### src/rtl/router_pkg.sv
// Shared defaults and helpers for the 1xN stream router.
package router_pkg;

   localparam int DATA_W_DEF     = 8;
   localparam int N_OUT_DEF      = 3;
   localparam int FIFO_DEPTH_DEF = 4;

   // Address width never drops below one bit, even for a two-port router.
   function automatic int addr_width(input int n);
      return (n <= 2) ? 1 : $clog2(n);
   endfunction

endpackage

### src/rtl/router_fifo.sv
// First-word-fall-through FIFO for one router output port.
module router_fifo #(
   parameter int DATA_W = 8,
   parameter int DEPTH  = 4
) (
   input  logic              clk,
   input  logic              rst,
   input  logic              push,
   input  logic [DATA_W-1:0] push_data,
   input  logic              pop,
   output logic [DATA_W-1:0] head_data,
   output logic              empty,
   output logic              full
);

   localparam int PTR_W = $clog2(DEPTH);

   logic [PTR_W:0]      wr_ptr;
   logic [PTR_W:0]      rd_ptr;
   logic [DATA_W-1:0]   mem [DEPTH];
   logic [DATA_W-1:0]   last_q;

   assign empty = (wr_ptr == rd_ptr);
   assign full  = (wr_ptr[PTR_W] != rd_ptr[PTR_W]) &&
                  (wr_ptr[PTR_W-1:0] == rd_ptr[PTR_W-1:0]);

   // Once drained, the port keeps showing the last beat it delivered.
   assign head_data = empty ? last_q : mem[rd_ptr[PTR_W-1:0]];

   always_ff @(posedge clk or negedge rst) begin
      if (!rst) begin
         wr_ptr <= '0;
         rd_ptr <= '0;
         last_q <= '0;
         for (int i = 0; i < DEPTH; i++) begin
            mem[i] <= '0;
         end
      end else begin
         if (push && !full) begin
            mem[wr_ptr[PTR_W-1:0]] <= push_data;
            wr_ptr                 <= wr_ptr + (PTR_W+1)'(1);
         end
         if (pop && !empty) begin
            last_q <= mem[rd_ptr[PTR_W-1:0]];
            rd_ptr <= rd_ptr + (PTR_W+1)'(1);
         end
      end
   end

endmodule

### src/rtl/router_1xn.sv
// Steers one ingress stream to N_OUT buffered output ports by per-beat address.
module router_1xn
   import router_pkg::*;
#(
   parameter int DATA_W     = DATA_W_DEF,
   parameter int N_OUT      = N_OUT_DEF,
   parameter int FIFO_DEPTH = FIFO_DEPTH_DEF,
   parameter int CNT_W      = 16,
   localparam int ADDR_W    = addr_width(N_OUT)
) (
   input  logic                    clk,
   input  logic                    rst,
   input  logic [DATA_W-1:0]       data_in,
   input  logic                    valid_in,
   input  logic [ADDR_W-1:0]       addr,
   output logic                    ready_in,
   output logic [N_OUT*DATA_W-1:0] data_out,
   output logic [N_OUT-1:0]        valid_out,
   input  logic [N_OUT-1:0]        ready_out,
   output logic [N_OUT-1:0]        fifo_full,
   output logic [CNT_W-1:0]        drop_cnt,
   output logic                    drop_pulse
);

   logic [N_OUT-1:0] push;
   logic [N_OUT-1:0] pop;
   logic [N_OUT-1:0] empty;
   logic             drop;

   // Out-of-range addresses are always accepted so they can be discarded.
   always_comb begin
      ready_in = 1'b1;
      push     = '0;
      for (int i = 0; i < N_OUT; i++) begin
         if (int'(addr) == i) begin
            ready_in = !fifo_full[i];
            push[i]  = valid_in && !fifo_full[i];
         end
      end
   end

   assign drop = valid_in && (int'(addr) >= N_OUT);
   assign pop  = valid_out & ready_out;

   for (genvar i = 0; i < N_OUT; i++) begin : g_port
      router_fifo #(
         .DATA_W (DATA_W),
         .DEPTH  (FIFO_DEPTH)
      ) u_fifo (
         .clk       (clk),
         .rst       (rst),
         .push      (push[i]),
         .push_data (data_in),
         .pop       (pop[i]),
         .head_data (data_out[i*DATA_W +: DATA_W]),
         .empty     (empty[i]),
         .full      (fifo_full[i])
      );
      assign valid_out[i] = !empty[i];
   end

   always_ff @(posedge clk or negedge rst) begin
      if (!rst) begin
         drop_cnt   <= '0;
         drop_pulse <= 1'b0;
      end else begin
         drop_pulse <= drop;
         if (drop && (drop_cnt != '1)) begin
            drop_cnt <= drop_cnt + CNT_W'(1);
         end
      end
   end

endmodule
### config.mk
export PLATFORM = asap7
export DESIGN_NAME = router_1xn
export DESIGN_NICKNAME = d
export VERILOG_FILES = /design/src/rtl/router_pkg.sv /design/src/rtl/router_fifo.sv /design/src/rtl/router_1xn.sv
export SDC_FILE = /design/constraint.sdc
export NUM_CORES = 1
export LEC_CHECK = 0
export ABC_CLOCK_PERIOD_IN_PS = 454
export BUFFER_PORTS_ARGS = -buffer_cell BUFx2_ASAP7_75t_R
export CORE_ASPECT_RATIO = 1.1
export CORE_MARGIN = 1
export CORE_UTILIZATION = 25
export CORNER = TC
export DETAILED_ROUTE_END_ITERATION = 7
export PLACE_DENSITY = 0.53
export SETUP_SLACK_MARGIN = 2.0
export SKIP_CTS_REPAIR_TIMING = 1
export SYNTH_ARGS = -nofsm -noshare
export SYNTH_HDL_FRONTEND = slang
export SYNTH_SLANG_ARGS = --single-unit
### constraint.sdc
# times in ps, capacitances in fF
create_clock -name clk -period 454 [get_ports clk]
set_input_delay 90.8 -clock clk [delete_from_list [all_inputs] [get_ports clk]]
set_output_delay 90.8 -clock clk [all_outputs]
set_load 0.5 [all_outputs]
==> run_results.csv, run 1 <==
group,metric,value,unit
clocking,root_buffer,"BUFx8",
logic_synthesis,yosys.cell_count.top_type,"DFFASRHQNx1",
global_route,grt_use_total,5.57,%
setup_path,cp.required,363,ps
timing,worstMarginPinSlew,139,ps
timing,slew_violations,0,
logic_synthesis,netlist.area_leader.share,47.6,%
cells_and_area,antenna_cells,0,
cells_and_area,finish.utilization,29.7,%
detailed_routing,drt-total-wl,2.64,mm
clocking,clock_sinks,155,
die,fp.dieH,25.3,um
timing,max_freq,2290,MHz
global_route,grt_max_degree,51,
power_and_ir_drop,powerDensity,18100,nW/um^2
logic_synthesis,yosys.cell_types.count,31,
logic_synthesis,synth_commonest_cells,"155 x DFFASRHQNx1, 119 x INVx1, 112 x AO21x1",
cells_and_area,nNetsFinal,1077,
timing,hold_violations,0,
setup_path,crit_type,"flop to output pin",
logic_synthesis,yosys_warnings,1,
die,die_area,586,um^2
power_and_ir_drop,peakVddDrop,0.00757,V
timing,fin_skew,20.0,ps
detailed_routing,drc_errors,0,
placed_design,place_inst,1205,
detailed_routing,dr.pass1.iters,3,
cells_and_area,final_cell_area,144,um^2
logic_synthesis,ys_ff_latch,155,
setup_path,arrival,346,ps
detailed_routing,highest_layer,"M5",
cells_and_area,area_growth,16.6,%
detailed_routing,via_count,8222,
die,ios,64,
global_route,grt_overflow,0,
cells_and_area,fin_cells,1244,
global_route,grt_first_pass_wirelength,4.07,mm
clocking,cts_tree,"built",
detailed_routing,wl_m4,140,um
logic_synthesis,synth.cell_area,123,um^2
placed_design,io_buffers,63,
timing,slew_headroom,56.4,%
die,num_rows,85,
detailed_routing,antenna_left,0,
setup_path,critPathLaunchType,"flop",
detailed_routing,vias_per_cell,6.61,
job,cap_viol_max_count,0,
timing,setup_tns,0,ps
die,initial_core_util,25.5,%
logic_synthesis,synthArstFlopShare,100,%
placed_design,hpwl,1.79,mm
clocking,cts_buffers,17,
die,dieWidth,23.2,um
timing,finalSetupViolCount,0,
logic_synthesis,synthCells,870,
power_and_ir_drop,power_leakage,94.0,nW
setup_path,crit_path_end_kind,"output pin",
placed_design,post_dp_cell_area,135,um^2
timing,fin_crit,436,ps
detailed_routing,drt_first_iter_violations,184,
detailed_routing,wl_m2,1.08,mm
clocking,cts.path.max_buffers,2,
logic_synthesis,seq_area_frac_synth,47.6,%
placed_design,place_congestion,0.538,
clocking,path_clk_slew,15,ps
logic_synthesis,synthTopCellsByArea,"DFFASRHQNx1 48%, AO21x1 7.9%, OA21x2 6.7%",
detailed_routing,dr_wl_m3,1.34,mm
min_path,hold_class,"input port to async pin",
cells_and_area,drive_above_1_share,24.6,%
global_route,grt_pass1_vias,7412,
setup_path,critical_path_peak_fanout,32,
logic_synthesis,ys.flop_type,"DFFASRHQNx1",
clocking,clock_latency,92,ps
status,status,"completed",
power_and_ir_drop,p_total,2.60,mW
logic_synthesis,syn_avg_cell_area,0.142,um^2
timing,period_share,96.1,%
clocking,htree_num_levels,4,
detailed_routing,wire_per_inst,2.12,um
die,core_area,485,um^2
logic_synthesis,synth.largest_area_cell,"DFFASRHQNx1",
timing,rsz0062_at_grt,"false",
==> cells in the final DEF (no fill, tap or decap), drive strengths merged <==
| master | instances |
|---|---|
| AND2 | 8 |
| AO31 | 3 |
| OAI21 | 4 |
| OA211 | 24 |
| OR2 | 2 |
| AND3 | 51 |
| BUF | 102 |
| NAND2 | 79 |
| OR3 | 37 |
| AOI211 | 1 |
| DFFASRHQN | 155 |
| AND5 | 11 |
| XNOR2 | 33 |
| AO21 | 112 |
| OR5 | 6 |
| TIEHI | 155 |
| INV | 127 |
| OR4 | 6 |
| AND4 | 7 |
| CKINVDC | 2 |
| NOR2 | 33 |
| NAND3 | 3 |
| XOR2 | 7 |
| OA21 | 81 |
| AOI21 | 25 |
==> state kept, by name, summed over array words and instances, names as in the netlist <==
name / count
drop_cnt: 16
g_port.u_fifo.mem: 96
g_port.u_fifo.rd_ptr: 9
g_port.u_fifo.last_q: 24
drop_pulse: 1
g_port.u_fifo.wr_ptr: 9
==> power breakdown <==
part	total (mW)	switching, mW	internal [mW]
logic	1.25	0.597	0.654
registers	0.861	0.160	0.701
clock network	0.493	0.190	0.303
==> worst max-delay path, stage by stage (launching register included) <==
cell and delay [ps]:
DFFASRHQNx1 74, BUFx4f 48, NAND2x1 16, OA211x2 38, AO21x1 27, OA21x2 25
BUFx2 18
==> logic make-up after synthesis <==
family | Yosys count | share of synthesized area [%]
AOI/OAI and AO/OA | 250 | 20.4
and+or+nand+nor | 243 | 18.2
buffers and inverters | 181 | 8.44
DFF | 155 | 47.6
xor gates and xnor gates | 40 | 5.33
other | 1 | 0.0355
==> area by class of cell <==
class	instances	area (um^2)
multi-input cells	533	54.2
flip-flops and latches	155	58.8
clock inverters	10	1.36
tie cells	155	6.78
clock buffers	22	6.27
well taps	170	4.96
inverters	119	5.21
repair buffers	80	6.33
fillers	2260	341
==> path summary, 6_finish.rpt <==
kind,startpoint,endpoint,slack [ps],cells after the start
max in group asynchronous,rst,g_port[0].u_fifo.mem[5]$_DFFE_PN0P_,315,2
setup reg to reg,g_port[2].u_fifo.wr_ptr[0]$_DFFE_PN0P_,g_port[2].u_fifo.wr_ptr[1]$_DFFE_PN0P_,110,5
hold / removal,rst,g_port[2].u_fifo.last_q[1]$_DFFE_PN0P_,31,1
hold reg to reg,drop_cnt[15]$_DFFE_PN0P_,drop_cnt[15]$_DFFE_PN0P_,60,1
setup / recovery,g_port[1].u_fifo.rd_ptr[1]$_DFFE_PN0P_,data_out[12],18,6
min in group clk,data_in[2],g_port[2].u_fifo.mem[10]$_DFFE_PN0P_,59,2
==> per-stage QoR <==
stage          worst slack [ps]  hold slack [ps]
2_1_floorplan               128             56.3
3_3_place_gp               78.2             60.7
3_5_place_dp               72.6             59.8
4_1_cts                   -15.0             27.5
5_1_grt                    3.74             29.2
6_report                   17.6             31.3
==> routing by layer <==
layer  global-route usage [%]  up-vias
M1                          -     3097
M2                       12.7     4775
M3                       11.3      301
M4                       1.34       49
M5                       1.80        0
M6                          0        0
M7                          0        -
Note: power is estimated with default switching activity, not from simulation.
==> run 2, diff against run 1 <==
--- a/config.mk
+++ b/config.mk
@@ -6,13 +6,13 @@
 export NUM_CORES = 1
 export LEC_CHECK = 0
 export ABC_CLOCK_PERIOD_IN_PS = 454
-export BUFFER_PORTS_ARGS = -buffer_cell BUFx2_ASAP7_75t_R
 export CORE_ASPECT_RATIO = 1.1
 export CORE_MARGIN = 1
-export CORE_UTILIZATION = 25
+export CORE_UTILIZATION = 55
 export CORNER = TC
 export DETAILED_ROUTE_END_ITERATION = 7
-export PLACE_DENSITY = 0.53
+export DONT_BUFFER_PORTS = 1
+export PLACE_DENSITY = 0.84
 export SETUP_SLACK_MARGIN = 2.0
 export SKIP_CTS_REPAIR_TIMING = 1
 export SYNTH_ARGS = -nofsm -noshare
==> run 2 against run 1 <==
Combinational power down 14%. Clock power down 24%. Critical path depth down 2. First-iteration DRC count up 32%. Total power down 11%. Critical endpoint is now data_out[7].
==> run_results.csv, run 2 (same netlist as run 1, synthesis figures left out) <==
group,metric,value,unit
setup_path,critPathLaunchType,"flop",
timing,max_freq,2290,MHz
global_route,gr-usage-m2,21.8,%
global_route,grt_pass1_vias,7202,
cells_and_area,fillers,1096,
clocking,root_buffer,"BUFx4",
detailed_routing,wire_per_inst,2.02,um
placed_design,hpwl,1.53,mm
setup_path,crit_type,"flop to output pin",
setup_path,crit_path_end_kind,"output pin",
die,ios,64,
die,die_area,288,um^2
clocking,htree_num_levels,4,
detailed_routing,via_count,8052,
cells_and_area,largest_reg_flops,96,
detailed_routing,antenna_left,0,
clocking,cts_tree,"built",
timing,rsz0062_at_grt,"false",
global_route,grt_max_degree,156,
power_and_ir_drop,peakVddDrop,0.00581,V
cells_and_area,drive_above_1_share,19.4,%
cells_and_area,top_register,"g_port.u_fifo.mem",
clocking,cts_buffers,17,
die,fp.dieH,17.7,um
cells_and_area,final_cell_area,135,um^2
setup_path,cp.required,363,ps
global_route,use_m4,2.78,%
min_path,hold_class,"input port to async pin",
clocking,clock_sinks,155,
global_route,grt_first_pass_wirelength,3.57,mm
timing,holdWs,7.58,ps
status,status,"completed",
setup_path,rr_worst_depth,5,
global_route,grt_overflow,0,
detailed_routing,drt-total-wl,2.26,mm
global_route,grt_use_total,9.47,%
cells_and_area,top_regs,"g_port.u_fifo.mem (96), g_port.u_fifo.last_q (24), drop_cnt (16)",
cells_and_area,mostFrequentLayoutCells,"155 x DFFASRHQNx1, 155 x TIEHIx1, 119 x INVx1",
timing,worstMarginPinSlew,188,ps
clocking,cts.path.max_buffers,2,
timing,setup_tns,0,ps
clocking,path_clk_slew,16,ps
timing,fin_crit,436,ps
detailed_routing,vias_per_cell,7.20,
setup_path,r2r_end,"g_port[2].u_fifo.mem[26]$_DFFE_PN0P_",
detailed_routing,drt_first_iter_violations,242,
placed_design,io_buffers,0,
setup_path,ff2ff_setup_slack,103,ps
die,num_rows,57,
timing,slew_violations,0,
power_and_ir_drop,powerDensity,17300,nW/um^2
placed_design,place_congestion,0.558,
detailed_routing,dr.pass1.iters,3,
job,cap_viol_max_count,0,
global_route,grt_busiest_layer,"M2",
cells_and_area,nNetsFinal,1007,
setup_path,arrival,346,ps
timing,slew_headroom,41.2,%
timing,period_share,96.1,%
timing,finalSetupViolCount,0,
detailed_routing,drc_errors,0,
die,initial_core_util,56.4,%
die,dieWidth,16.3,um
clocking,clock_latency,84,ps
power_and_ir_drop,power_leakage,85.0,nW
cells_and_area,area_growth,9.16,%
die,core_area,219,um^2
cells_and_area,antenna_cells,0,
timing,fin_skew,5.28,ps
setup_path,r2r_start,"g_port[2].u_fifo.rd_ptr[0]$_DFFE_PN0P_",
global_route,use_m3,19.0,%
timing,hold_violations,0,
setup_path,critical_path_peak_fanout,12,
placed_design,post_dp_cell_area,129,um^2
-- run 2: metrics by stage --
stage	std cells	worst slack (ps)	util, %	total power [mW]
6_report	1118	17.5	61.6	2.33
5_1_grt	1118	4.48	61.6	2.41
4_1_cts	1115	-0.263	61.4	2.33
3_5_place_dp	1083	90.9	58.9	1.95
3_3_place_gp	1083	96.9	58.9	1.94
2_1_floorplan	1024	128	-	1.91
-- run 2: layout make-up --
| class | instances | area [um^2] | area share, % |
|---|---|---|---|
| Multi-Input combinational cell | 533 | 54.2 | 40.2 |
| Inverter | 119 | 5.21 | 3.87 |
| Tap cell | 114 | 3.32 | 2.47 |
| Sequential cell | 155 | 58.8 | 43.6 |
| Clock inverter | 7 | 0.612 | 0.455 |
| Tie cell | 155 | 6.78 | 5.04 |
| Clock buffer | 25 | 4.75 | 3.53 |
| Timing Repair Buffer | 10 | 1.04 | 0.769 |
-- run 2: power breakdown --
group	switching [mW]	total (mW)	internal (mW)	leakage, nW
Sequential	0.171	0.871	0.700	27.5
Clock	0.157	0.377	0.220	7.69
Combinational	0.538	1.08	0.544	49.7
Total	0.866	2.33	1.46	85.0
-- run 2: routing by layer --
layer	vias up	wire length, um
M1	2959	-
M2	4525	771
M3	500	1160
M4	66	252
M5	2	76
M6	0	0
M7	-	0
-- run 2: worst max-delay path by stage --
stage	start	cells past startpoint	endpoint
after global routing	g_port[0].u_fifo.rd_ptr[0]$_DFFE_PN0P_	4	data_out[2]
after detailed placement	g_port[1].u_fifo.rd_ptr[0]$_DFFE_PN0P_	3	data_out[11]
after CTS	g_port[1].u_fifo.rd_ptr[0]$_DFFE_PN0P_	3	data_out[11]
after global placement	g_port[1].u_fifo.rd_ptr[0]$_DFFE_PN0P_	3	data_out[15]
after floorplan	g_port[1].u_fifo.rd_ptr[1]$_DFFE_PN0P_	7	data_out[14]
final	g_port[0].u_fifo.rd_ptr[0]$_DFFE_PN0P_	4	data_out[7]
-- run 2: critical path, stage by stage (launching register included) --
cell and delay (ps):
DFFASRHQNx1 98, INVx1 52, OA211x2 56, AO21x1 27, OA21x2 26
==> run 3, diff against run 2 <==
--- a/config.mk
+++ b/config.mk
@@ -12,6 +12,7 @@
 export CORNER = TC
 export DETAILED_ROUTE_END_ITERATION = 7
 export DONT_BUFFER_PORTS = 1
+export MAX_ROUTING_LAYER = M5
 export PLACE_DENSITY = 0.84
 export SETUP_SLACK_MARGIN = 2.0
 export SKIP_CTS_REPAIR_TIMING = 1
==> run 3 against run 2 <==
Non-clock buffer count increased by 4. Sequential share of layout area about the same. Count of clock-buffer cells in the layout decreased by 2. Worst setup slack improved by 4.8 ps. Die area unchanged. Total power decreased by 0.23%. Global-route usage increased by 3.0 points. First-iteration DRC count decreased by 2.1%.
==> run_results.csv, run 3 (same netlist as run 1, synthesis figures left out) <==
group,metric,value,unit
power_and_ir_drop,p_switching,0.868,mW
timing,setup_tns,0,ps
die,dieWidth,16.3,um
timing,slew_headroom,39.2,%
cells_and_area,finish.utilization,61.6,%
detailed_routing,vias_per_cell,7.16,
cells_and_area,antenna_cells,0,
power_and_ir_drop,p_comb_share,46.9,%
power_and_ir_drop,p_int,1.46,mW
setup_path,cp.required,363,ps
detailed_routing,wl_m2,789,um
job,cap_viol_max_count,0,
cells_and_area,top_register,"g_port.u_fifo.mem",
die,num_rows,57,
detailed_routing,wl_m4,242,um
setup_path,crit_type,"flop to output pin",
cells_and_area,mostFrequentLayoutCells,"155 x DFFASRHQNx1, 155 x TIEHIx1, 119 x INVx1",
clocking,htree_num_levels,4,
global_route,grt_first_pass_wirelength,3.62,mm
timing,setup_slack,22.4,ps
placed_design,hpwl,1.55,mm
cells_and_area,area_growth,9.21,%
placed_design,io_buffers,0,
setup_path,crit_path_end_kind,"output pin",
placed_design,place_congestion,0.608,
detailed_routing,drc_errors,0,
cells_and_area,drive_above_1_share,19.7,%
timing,period_share,95.1,%
detailed_routing,wire_per_inst,2.05,um
timing,slew_violations,0,
clocking,cts.path.max_buffers,2,
cells_and_area,final_cell_area,135,um^2
die,fp.dieH,17.7,um
power_and_ir_drop,p_total,2.33,mW
global_route,grt_overflow,0,
power_and_ir_drop,netSwitchingFraction,37.3,%
die,initial_core_util,56.4,%
setup_path,critPathLaunchType,"flop",
cells_and_area,top_regs,"g_port.u_fifo.mem (96), g_port.u_fifo.last_q (24), drop_cnt (16)",
placed_design,place_inst,1083,
clocking,cts_buffers,17,
clocking,cts_tree,"built",
detailed_routing,drt-total-wl,2.30,mm
timing,hold_violations,0,
detailed_routing,drt_first_iter_violations,237,
clocking,path_clk_slew,16,ps
global_route,grt_max_degree,156,
placed_design,pre_cts_ws,90.7,ps
timing,holdWs,9.08,ps
status,status,"completed",
setup_path,arrival,341,ps
die,ios,64,
timing,max_freq,2320,MHz
cells_and_area,largest_reg_flops,96,
detailed_routing,dr_wl_m3,1.20,mm
timing,fin_skew,5.21,ps
timing,fin_crit,432,ps
placed_design,post_dp_cell_area,129,um^2
detailed_routing,antenna_left,0,
clocking,clock_sinks,155,
detailed_routing,dr.pass1.iters,4,
power_and_ir_drop,powerDensity,17300,nW/um^2
die,core_area,219,um^2
cells_and_area,fin_cells,1121,
power_and_ir_drop,clkPwrFrac,15.7,%
power_and_ir_drop,peakVddDrop,0.00506,V
power_and_ir_drop,seq_power_share,37.4,%
min_path,hold_class,"input port to async pin",
die,die_area,288,um^2
global_route,grt_use_total,12.5,%
clocking,root_buffer,"BUFx4",
timing,worstMarginPinSlew,194,ps
setup_path,critical_path_peak_fanout,12,
timing,finalSetupViolCount,0,
clocking,clock_latency,84,ps
timing,rsz0062_at_grt,"false",
detailed_routing,via_count,8025,
cells_and_area,nNetsFinal,1011,
detailed_routing,highest_layer,"M5",
global_route,grt_pass1_vias,7147,
power_and_ir_drop,power_leakage,85.0,nW
run 3: power groups by stage:
stage | Sequential [mW] | Combinational, mW | Clock (mW)
2_1_floorplan | 0.846 | 1.06 | 0
3_3_place_gp | 0.874 | 1.06 | 0
3_5_place_dp | 0.877 | 1.08 | 0
4_1_cts | 0.870 | 1.08 | 0.369
5_1_grt | 0.883 | 1.14 | 0.382
6_report | 0.870 | 1.09 | 0.366
run 3: worst paths after layout:
kind                                                   startpoint                                     end  slack (ps)  cells past startpoint
max                        g_port[0].u_fifo.rd_ptr[0]$_DFFE_PN0P_                             data_out[3]          22                      4
min                                                           rst  g_port[0].u_fifo.last_q[3]$_DFFE_PN0P_           9                      1
max reg2reg                g_port[0].u_fifo.rd_ptr[0]$_DFFE_PN0P_    g_port[0].u_fifo.mem[20]$_DFFE_PN0P_         104                      5
min reg2reg                              drop_cnt[15]$_DFFE_PN0P_                drop_cnt[15]$_DFFE_PN0P_          62                      1
max in group asynchronous                                     rst  g_port[2].u_fifo.last_q[2]$_DFFE_PN0P_         369                      1
min in group clk                                       data_in[4]    g_port[2].u_fifo.mem[12]$_DFFE_PN0P_          13                      1
run 3: critical path: stages, from the launching register on:
cell and delay, ps:
DFFASRHQNx1 97, INVx1 50, OA211x2 55, AO21x1 28
OA21x2 26
run 3: layer usage:
layer  track usage, %  up-vias
M7                  -        -
M4               2.48       64
M6                  -        0
M3               19.9      524
M2               21.9     4472
M5               2.64        0
M1                  -     2965
run 3: layout make-up:
cell class,instances,area (um^2)
fillers,1142,83.9
flip-flops and latches,155,58.8
multi-input cells,533,54.2
tie cells,155,6.78
inverters,119,5.21
clock buffers,23,4.51
well taps,114,3.32
repair buffers,14,1.28
clock inverters,8,0.671
